$ cat src/rtl/detect_run_monitor_pkg.sv
// detect_run_monitor_pkg: shared state encoding and default widths for the detection-run monitor.
package detect_run_monitor_pkg;
  typedef enum logic {IDLE = 1'b0, RUN = 1'b1} state_e;
  localparam int DEF_CNT_W = 8;
  localparam int DEF_LEN_W = 8;
endpackage

$ cat src/rtl/detect_run_monitor_sat_counter.sv
// sat_counter: saturating up-counter with clear, load-to-one and sync active-low reset.
module sat_counter #(
  parameter int W = 8
) (
  input  logic         clk,
  input  logic         reset,
  input  logic         clr,
  input  logic         load,
  input  logic         inc,
  output logic [W-1:0] q
);
  logic [W-1:0] q_q, q_d;
  always_comb q_d = clr ? '0 : load ? W'(1) : (inc && q_q != '1) ? q_q + W'(1) : q_q;
  always_ff @(posedge clk) begin
    if (!reset) q_q <= '0;
    else q_q <= q_d;
  end
  assign q = q_q;
endmodule

$ cat src/rtl/detect_run_monitor.sv
// detect_run_monitor: counts detect rising edges and reports each run length on a valid/ready port.
module detect_run_monitor
  import detect_run_monitor_pkg::*;
#(
  parameter int CNT_W = DEF_CNT_W,
  parameter int LEN_W = DEF_LEN_W
) (
  input  logic             clk,
  input  logic             reset,
  input  logic             detect,
  input  logic             clear,
  input  logic             run_ready,
  output logic             run_valid,
  output logic [LEN_W-1:0] run_len,
  output logic [CNT_W-1:0] evt_count,
  output logic             overflow,
  output logic             busy
);
  state_e state_q, state_d;
  logic rise, fall, grow, accept, store;
  logic run_valid_q, run_valid_d, overflow_q, overflow_d;
  logic [LEN_W-1:0] len_q, run_len_q, run_len_d;
  always_ff @(posedge clk) begin
    if (!reset) state_q <= IDLE;
    else state_q <= state_d;
  end
  always_comb state_d = detect ? RUN : IDLE;
  always_comb begin
    rise = state_q == IDLE && detect;
    fall = state_q == RUN && !detect;
    grow = state_q == RUN && detect;
  end
  sat_counter #(.W(LEN_W)) u_len (
    .clk(clk), .reset(reset), .clr(1'b0), .load(rise), .inc(grow), .q(len_q)
  );
  sat_counter #(.W(CNT_W)) u_evt (
    .clk(clk), .reset(reset), .clr(clear), .load(1'b0), .inc(rise), .q(evt_count)
  );
  // A finished run only lands if the slot is empty or being drained this same edge.
  always_comb begin
    accept      = run_valid_q && run_ready;
    store       = fall && (!run_valid_q || accept);
    run_valid_d = clear ? 1'b0 : store ? 1'b1 : accept ? 1'b0 : run_valid_q;
    run_len_d   = (!clear && store) ? len_q : run_len_q;
    overflow_d  = clear ? 1'b0 : (fall && !store) ? 1'b1 : overflow_q;
  end
  always_ff @(posedge clk) begin
    if (!reset) begin
      run_valid_q <= 1'b0;
      run_len_q   <= '0;
      overflow_q  <= 1'b0;
    end else begin
      run_valid_q <= run_valid_d;
      run_len_q   <= run_len_d;
      overflow_q  <= overflow_d;
    end
  end
  assign run_valid = run_valid_q;
  assign run_len   = run_len_q;
  assign overflow  = overflow_q;
  assign busy      = state_q == RUN;
endmodule

$ cat config.mk
export PLATFORM = ihp-sg13g2
export DESIGN_NAME = detect_run_monitor
export DESIGN_NICKNAME = d
export VERILOG_FILES = /design/src/rtl/detect_run_monitor_pkg.sv /design/src/rtl/detect_run_monitor_sat_counter.sv /design/src/rtl/detect_run_monitor.sv
export SDC_FILE = /design/constraint.sdc
export NUM_CORES = 1
export LEC_CHECK = 0
export BUFFER_PORTS_ARGS = -buffer_cell sg13g2_buf_2
export CAP_MARGIN = 20
export CORE_ASPECT_RATIO = 0.7
export CORE_MARGIN = 20
export CORE_UTILIZATION = 39
export DETAILED_ROUTE_END_ITERATION = 8
export GPL_TIMING_DRIVEN = 0
export MAX_ROUTING_LAYER = Metal4
export SETUP_SLACK_MARGIN = 0.1
export SYNTH_ARGS = -nofsm -noshare
export SYNTH_HDL_FRONTEND = slang
export SYNTH_SLANG_ARGS = --single-unit
$ cat constraint.sdc
create_clock -name clk -period 3 [get_ports clk]
set_clock_uncertainty 0.15 [all_clocks]
set_input_delay 0.6 -clock clk [delete_from_list [all_inputs] [get_ports clk]]
set_output_delay 0.6 -clock clk [all_outputs]
set_load 0.1 [all_outputs]
==> flow_metrics.py, run 1 <==
metrics = {
    "sta": {
        "timing.fmax_mhz": 602,
        "min_period_ns": 1.66,
        "tns_ns": 0,
        "relSlewSlack": 0.796,
        "setup_viol": 0,
        "max_slew.worst_pin.slew_ns": 0.512,
        "slew_violations": 0,
        "drv_fanout": 0,
        "rsz0062_at_grt": "no",
        "fin_crit_sh": 0.554,
        "hold_violations": 0,
        "timing.hold.ws_ns": 0.148,
    },
    "worst_setup_path": {
        "crit_buf_inv": 2,
        "endpoint_kind": "flop",
        "worstSetupPathType": "primary input to flop",
        "startpoint_type": "primary input",
        "crit_arrival_ns": 1.60,
        "cpMaxStageDelayCell": "nor4_2",
        "worstPathRequired_ns": 2.94,
        "cp_cell_sequence": "buf_8, buf_1, nor4_2, mux2_1, and2_1",
        "crit_fanout": 8,
        "r2r_start": "busy",
        "crit_family": "simple AND/OR/NAND/NOR gates",
        "crit_path_start": "detect",
        "max_stage_delay_ns": 0.47,
    },
    "global_route": {
        "grt_antenna_before_repair": 0,
        "grt_max_degree": 9,
        "grt_use_total": 0.0633,
        "grt_pass1_wl_mm": 6.97,
        "first_global_vias": 1140,
        "gr-total-overflow": 0,
    },
    "placed_design": {
        "dp.final_hpwl_mm": 3.31,
        "gp_congestion": 0.607,
        "portBuffers": 22,
        "placed_area_sq_um": 2830,
    },
    "pwr": {
        "power_density_nw_per_um2": 226,
        "p_leak_nw": 183,
        "ir_drop_mv": 2.05,
    },
    "worst_hold_path": {
        "min_from": "overflow",
        "hold_class": "flop to flop",
    },
    "cells_and_area": {
        "layout_common_cells": "dfrbpq_1, tiehi, buf_2",
        "final_area_sq_um": 2910,
        "syn_to_final_growth_pct": 19.8,
        "n_antenna_cell": 0,
        "fin_nets": 200,
        "layout-drive-gt1-share": 0.165,
    },
    "clock_tree": {
        "clk_path_buf_depth": 2,
        "clk_pin_slew_ns": 0.05,
        "htreeDepth": 2,
        "tritoncts": "done",
        "cts_buffers": 5,
        "postCtsSetupRepairBufs": 0,
        "cts_root_buf": "buf_4",
        "clock_sinks": 27,
        "postCtsHoldBufs": 0,
        "insertion_delay_ns": 0.20,
        "cts_resized": 0,
    },
    "logic_synthesis": {
        "ys_warn_count": 1,
        "netlist_area_sq_um": 2430,
        "avgSynthCellArea_sq_um": 17.6,
        "synth_seq_cells": 27,
        "seq_area_frac_synth": 0.545,
        "synth.distinct_cells": 24,
        "syn_inst": 138,
    },
    "floorplanning": {
        "die_x_um": 134,
        "boundaryPins": 24,
        "die-area_sq_um": 14200,
        "tap_cells": 0,
        "initial_core_util": 0.427,
        "core_area_sq_um": 5690,
        "die_y_um": 106,
        "core.rowCount": 16,
    },
    "detailed_routing": {
        "drt-total-wl_mm": 4.22,
        "routedWlPerCell_um": 21.7,
        "drt_iter0_drc": 101,
        "drc": 0,
        "first_pass_iters": 4,
        "final_antenna_net_count": 0,
        "vias_per_cell": 5.34,
        "vias": 1036,
    },
    "status": {
        "outcome": "completed",
    },
    "job": {
        "drv_cap": 0,
    },
}
==> Yosys cell counts (all sizes together) <==
master,number,share of area
a21oi,9,0.034
and2,11,0.041
and3,2,0.010
and4,1,0.0060
buf,2,0.016
dfrbpq,27,0.54
inv,9,0.021
mux2,12,0.090
nand2,6,0.018
nand2b,3,0.011
nand3,4,0.015
nand3b,1,0.0052
nand4,4,0.018
nor2,19,0.057
nor2b,7,0.026
nor3,11,0.044
nor4,3,0.018
o21ai,5,0.019
or2,1,0.0037
tiehi,1,0.0030
==> final timing paths <==
path                            cells after the start  slack, ns    endpoint
worst max-delay path                                5       1.34  run_len[4]
worst min-delay path                                2       0.15    overflow
worst max register to register                      4       1.63  run_len[4]
worst min register to register                      2       0.15    overflow
==> worst register-to-register path: cells and delay by family (launching register included) <==
kind          cells  stage delay, ns
simple gates      2            0.53
mux               1            0.27
flops             1            0.25
buf+inv           1            0.07
==> flip-flops by register name, indices dropped and copies added (netlist names) <==
signal / cells
busy: 1
run_valid: 1
overflow: 1
run_len: 8
u_len.q: 8
u_evt.q: 8
==> area by class of cell <==
type | count | area (sq um)
buffer | 2 | 38.1
clock buffer | 5 | 72.6
clock inverter | 1 | 5.44
fill | 339 | 2780
inverter | 9 | 50.8
multi-input combinational | 99 | 1010
sequential | 27 | 1320
tie | 27 | 196
timing repair buffer | 24 | 214
==> kinds of logic (layout without fill, tap and decap cells) <==
| group | after synthesis | in the layout | synth area share |
|---|---|---|---|
| flip-flops | 27 | 27 | 0.545 |
| multiplexers | 12 | 12 | 0.0897 |
| AO/OA/AOI/OAI | 14 | 14 | 0.0523 |
| AND/OR/NAND/NOR | 73 | 73 | 0.274 |
| other | 1 | 27 | 0.00299 |
| buffers and inverters | 11 | 41 | 0.0366 |
==> per-stage QoR <==
| step | utilization | std cells | worst slack [ns] | total power [mW] |
|---|---|---|---|---|
| 2_1_floorplan | - | 164 | 1.41 | 0.518 |
| 3_3_place_gp | 0.495 | 186 | 1.27 | 0.524 |
| 3_5_place_dp | 0.497 | 188 | 1.12 | 0.525 |
| 4_1_cts | 0.511 | 194 | 1.33 | 0.662 |
| 5_1_grt | 0.511 | 194 | 1.28 | 0.677 |
| 6_report | 0.511 | 194 | 1.34 | 0.657 |
==> metal layers <==
layer,up-vias,wire length (um),GRT usage
Metal5,-,0,-
Metal4,0,63,0.00102
Metal2,445,2240,0.112
Metal3,14,1910,0.0732
Metal1,577,-,-
==> where the power goes <==
part | switching [mW] | internal (mW)
registers | 0.00238 | 0.488
logic | 0.0197 | 0.00832
clock network | 0.0760 | 0.0627
total | 0.0980 | 0.559
Power figures use the tool's default switching activity.
==> run 2, diff against run 1 <==
ABC_AREA = 1   (was default)
clock period = 1.6 ns   (was 3 ns; I/O delays follow)
==> run 2 against run 1 <==
Net effect:
- worst setup slack worse by 1.1 ns
- cell area down 0.19%
- worst hold slack worse by 0.0080 ns
- clock-buffer cell count unchanged
- non-clock buffer count up 3
- critical endpoint is now u_evt.q[1]
- global-route usage down 0.33 points
- synthesized area down 0.52%
- synthesized cell count up 16%
- via count up 8.6%
==> flow_metrics.py, run 2 <==
metrics = {
    "sta": {
        "setup_viol": 0,
        "hold_violations": 0,
        "tns_ns": 0,
        "rsz0062_at_grt": "no",
        "drv_fanout": 0,
        "slew_violations": 0,
        "timing.fmax_mhz": 754,
        "relSlewSlack": 0.863,
        "fin_crit_sh": 0.829,
        "min_period_ns": 1.33,
        "max_slew.worst_pin.slew_ns": 0.344,
        "timing.hold.ws_ns": 0.140,
    },
    "logic_synthesis": {
        "synth_xor_area_frac": 0.0240,
        "syn_inst": 160,
        "synth_comb_area_leader": "simple AND/OR/NAND/NOR gates",
        "synth.distinct_cells": 22,
        "synth_top_area_cell": "dfrbpq_1",
        "synth_compound_area_frac": 0.124,
        "synth_seq_cells": 27,
        "ys_warn_count": 1,
        "yosys.area_share.simple": 0.227,
        "ys_top_cells_by_area": "dfrbpq_1, a21oi_1, nand2_1",
        "synth_top_area_share": 0.548,
        "netlist_area_sq_um": 2410,
        "muxShareOfSynthArea": 0,
        "avgSynthCellArea_sq_um": 15.1,
        "synth_common_cells": "dfrbpq_1, inv_1, a21oi_1",
        "seq_area_frac_synth": 0.548,
        "synth_ff_type": "dfrbpq_1",
    },
    "detailed_routing": {
        "drt-total-wl_mm": 4.03,
        "routedWlPerCell_um": 18.6,
        "vias": 1125,
        "drt_iter0_drc": 54,
        "drc": 0,
        "final_antenna_net_count": 0,
        "first_pass_iters": 4,
        "vias_per_cell": 5.18,
    },
    "pwr": {
        "ir_drop_mv": 5.05,
        "p_leak_nw": 179,
        "totalPowerFinal_mw": 1.27,
        "power_density_nw_per_um2": 439,
    },
    "global_route": {
        "grt_antenna_before_repair": 0,
        "grt_use_total": 0.0600,
        "grt_max_degree": 9,
        "gr-total-overflow": 0,
        "grt_pass1_wl_mm": 6.81,
        "first_global_vias": 1239,
    },
    "clock_tree": {
        "insertion_delay_ns": 0.19,
        "clock_sinks": 27,
        "postCtsSetupRepairBufs": 0,
        "htreeDepth": 2,
        "clk_pin_slew_ns": 0.04,
        "clk_path_buf_depth": 2,
        "postCtsHoldBufs": 0,
        "cts_root_buf": "buf_4",
        "cts_resized": 0,
        "tritoncts": "done",
        "cts_buffers": 5,
    },
    "worst_setup_path": {
        "startpoint_type": "flop",
        "r2r_start": "u_evt.q[1]",
        "cpMaxStageDelayCell": "nand4_1",
        "crit_fanout": 6,
        "worstSetupPathType": "flop to flop",
        "crit_family": "simple AND/OR/NAND/NOR gates",
        "max_stage_delay_ns": 0.33,
        "rrSetupSlack_ns": 0.27,
        "crit_path_frequent_cell": "nand2_2",
        "worstPathRequired_ns": 1.51,
        "r2r_end": "u_evt.q[1]",
        "cp_cell_sequence": "nand2_2, nor2b_2, nand4_1, nand2_2, nand2_1, a21oi_1",
        "ff2ff_path_depth": 6,
        "crit_arrival_ns": 1.23,
        "endpoint_kind": "flop",
        "crit_buf_inv": 0,
    },
    "cells_and_area": {
        "layout_common_cells": "inv_1, dfrbpq_1, tiehi",
        "layout-drive-gt1-share": 0.157,
        "finish.utilization": 0.513,
        "final_area_sq_um": 2900,
        "n_antenna_cell": 0,
        "fin_nets": 223,
        "fillers": 344,
        "final_common_cell": "inv_1",
        "syn_to_final_growth_pct": 20.2,
    },
    "placed_design": {
        "dp.final_hpwl_mm": 3.25,
        "portBuffers": 22,
        "placed_area_sq_um": 2830,
        "gp_congestion": 0.593,
    },
    "worst_hold_path": {
        "hold_class": "primary input to flop",
        "hold_depth": 3,
        "min_from": "detect",
        "hold_path_end": "busy",
    },
    "status": {
        "outcome": "completed",
    },
    "floorplanning": {
        "core_area_sq_um": 5660,
        "die-area_sq_um": 14200,
        "tap_cells": 0,
        "boundaryPins": 24,
        "initial_core_util": 0.427,
        "core.rowCount": 16,
        "die_y_um": 106,
        "die_x_um": 134,
    },
    "job": {
        "drv_cap": 0,
    },
}
==> run 2: changes by cell type after synthesis, moves of 4 or more <==
cell,before,now
nor2_1,19,11
nand2_1,6,21
and2_1,11,0
mux2_1,12,0
nand3_1,4,10
o21ai_1,5,9
inv_1,8,27
a21oi_1,9,24
==> run 2: layout make-up <==
cell class / instances / area, sq um / area share
Clock inverter: 1 / 5.44 / 0.00188
Clock buffer: 5 / 72.6 / 0.0250
Tie cell: 27 / 196 / 0.0675
Timing Repair Buffer: 25 / 221 / 0.0763
Buffer: 4 / 32.7 / 0.0113
Sequential cell: 27 / 1320 / 0.456
Inverter: 27 / 147 / 0.0506
Multi-Input combinational cell: 101 / 905 / 0.312
==> run 2: worst max-delay path by stage <==
stage	start	end	slack, ns	cells past startpoint
2_1_floorplan	u_evt.q[0]	u_evt.q[0]	0.15	6
3_3_place_gp	detect	run_len[6]	0.26	9
3_5_place_dp	detect	run_len[6]	0.14	10
4_1_cts	u_evt.q[1]	u_evt.q[1]	0.28	6
5_1_grt	u_evt.q[1]	u_evt.q[1]	0.15	6
6_report	u_evt.q[1]	u_evt.q[1]	0.27	6
==> run 2: per-stage QoR <==
step | worst slack, ns | std cells
2_1_floorplan | 0.150 | 186
3_5_place_dp | 0.142 | 211
6_report | 0.273 | 217
4_1_cts | 0.280 | 217
3_3_place_gp | 0.265 | 208
5_1_grt | 0.151 | 217
==> run 2: tightest hold or removal path: cells and delay by family <==
| kind | cells | cell delay, ns |
|---|---|---|
| and+or+nand+nor | 1 | 0.04 |
| buffers and inverters | 2 | 0.10 |
==> run 2: power by group <==
part / internal (mW) / total, mW / switching (mW)
registers: 0.924 / 0.929 / 0.00577
clock network: 0.118 / 0.257 / 0.140
logic: 0.0193 / 0.0881 / 0.0688
total: 1.06 / 1.27 / 0.214
==> run 2: logic make-up after synthesis <==
| group | Yosys count |
|---|---|
| AO/OA/AOI/OAI | 33 |
| flip-flops | 27 |
| other | 1 |
| AND/OR/NAND/NOR | 64 |
| XOR/XNOR | 4 |
| buffers and inverters | 31 |
==> run 2: metal layers <==
| metal | share of wire | GRT usage | wire (um) | vias up |
|---|---|---|---|---|
| Metal4 | 0.012 | 0 | 49 | 0 |
| Metal3 | 0.48 | 0.0737 | 1930 | 8 |
| Metal2 | 0.51 | 0.102 | 2050 | 498 |
| Metal5 | 0 | - | 0 | - |
| Metal1 | - | - | - | 619 |
==> run 3, diff against run 2 <==
clock period = 1.2 ns   (was 1.6 ns; I/O delays follow)
==> run 3 against run 2 <==
Net effect:
- worst hold slack got worse by 0.093 ns
- core utilization is 5.1 points higher
- sequential cell count is the same
- non-clock buffer count grew 17
- sequential power grew 33%
- largest power group unchanged
- critical endpoint is now busy
- clock-buffer cell count is 2 higher
- critical path depth shrank 4
- register-to-register slack lost 0.14 ns
==> flow_metrics.py, run 3 (same netlist as run 2, synthesis figures left out) <==
metrics = {
    "status": {
        "outcome": "completed",
    },
    "detailed_routing": {
        "drt_iter0_drc": 53,
        "drt-total-wl_mm": 4.30,
        "drc": 0,
        "final_antenna_net_count": 0,
        "vias_per_cell": 5.05,
        "first_pass_iters": 4,
        "routedWlPerCell_um": 18.2,
        "vias": 1191,
    },
    "global_route": {
        "busiest_layer": "Metal2",
        "grt_pass1_wl_mm": 6.85,
        "metal4_usage": 0,
        "gr-total-overflow": 0,
        "grt_antenna_before_repair": 0,
        "grt_use_total": 0.0604,
        "grt_max_degree": 9,
        "use_metal3": 0.0687,
        "first_global_vias": 1196,
        "use_metal2": 0.110,
    },
    "sta": {
        "timing.fmax_mhz": 923,
        "min_period_ns": 1.08,
        "timing.hold.ws_ns": 0.0470,
        "tns_ns": 0,
        "relSlewSlack": 0.912,
        "hold_violations": 0,
        "fin_crit_sh": 0.903,
        "max_slew.worst_pin.slew_ns": 0.220,
        "rsz0062_at_grt": "yes",
        "drv_fanout": 0,
        "setup_viol": 0,
        "slew_violations": 0,
    },
    "floorplanning": {
        "core_area_sq_um": 5660,
        "die_y_um": 106,
        "core.rowCount": 16,
        "tap_cells": 0,
        "initial_core_util": 0.427,
        "die_x_um": 134,
        "die-area_sq_um": 14200,
        "boundaryPins": 24,
    },
    "worst_setup_path": {
        "worstPathRequired_ns": 0.81,
        "crit_arrival_ns": 0.69,
        "worstSetupPathType": "flop to output pin",
        "startpoint_type": "flop",
        "crit_fanout": 4,
        "endpoint_kind": "output pin",
    },
    "clock_tree": {
        "clock_sinks": 27,
        "tritoncts": "done",
        "clk_pin_slew_ns": 0.05,
        "htreeDepth": 2,
        "cts_root_buf": "buf_4",
        "insertion_delay_ns": 0.20,
        "cts_buffers": 5,
        "clk_path_buf_depth": 2,
    },
    "cells_and_area": {
        "multiInputGateArea_sq_um": 947,
        "fillers": 317,
        "finish.utilization": 0.563,
        "syn_to_final_growth_pct": 32.1,
        "final_area_sq_um": 3190,
        "seqCellArea_sq_um": 1350,
        "n_antenna_cell": 0,
        "final_common_cell": "tiehi",
        "layout_common_cells": "tiehi, inv_1, buf_2",
        "layout-drive-gt1-share": 0.280,
        "fin_nets": 240,
    },
    "pwr": {
        "ir_drop_mv": 7.34,
        "power_density_nw_per_um2": 548,
        "p_leak_nw": 168,
    },
    "job": {
        "drv_cap": 0,
    },
    "placed_design": {
        "gp_congestion": 0.588,
        "dp.final_hpwl_mm": 3.27,
        "portBuffers": 22,
        "placed_area_sq_um": 2860,
    },
    "worst_hold_path": {
        "hold_class": "primary input to flop",
    },
}
[run 3: final timing paths]
kind / start / to / slack, ns / cells past startpoint
worst max-delay path: busy / busy / 0.12 / 2
worst min-delay path: detect / busy / 0.05 / 3
worst max register to register: u_len.q[2] / u_len.q[0] / 0.13 / 8
worst min register to register: run_len[1] / run_len[1] / 0.14 / 2
[run 3: what timing repair did]
action | in CTS | in global routing
setup endpoints to repair | 18 | 18
gates resized for setup | 10 | 11
pin swaps | 3 | 5
endpoints found under the hold margin | 0 | 0
cloned | 0 | 0
hold buffers | 0 | 0
setup buffers | 7 | 10
[run 3: power breakdown]
group	switching, mW	total [mW]	internal (mW)
clock	0.194	0.370	0.175
combinational	0.0994	0.135	0.0358
sequential	0.00672	1.24	1.24
[run 3: final cells by class]
cell class,count,area share
multi-input combinational,101,0.297
clock inverter,1,0.00171
tie,27,0.0614
inverter,27,0.0472
timing repair buffer,42,0.127
clock buffer,7,0.0273
sequential,27,0.423
buffer,4,0.0154
[run 3: layer usage]
metal | vias up | wire (um)
Metal5 | - | 0
Metal4 | 0 | 55
Metal3 | 11 | 1920
Metal2 | 525 | 2330
Metal1 | 655 | -
[run 3: metrics by stage]
step	total power [mW]	setup WS, ns	std cells
final	1.75	0.116	236
after global routing	1.81	0.0524	236
after CTS	1.75	0.105	226
after detailed placement	1.38	-0.130	211
after global placement	1.37	-0.0335	208
after floorplan	1.35	-0.0598	186
[run 3: worst max-delay path: stages (launching register included)]
cell	delay [ns]
dfrbpq_2	0.21
buf_1	0.07
buf_2	0.21
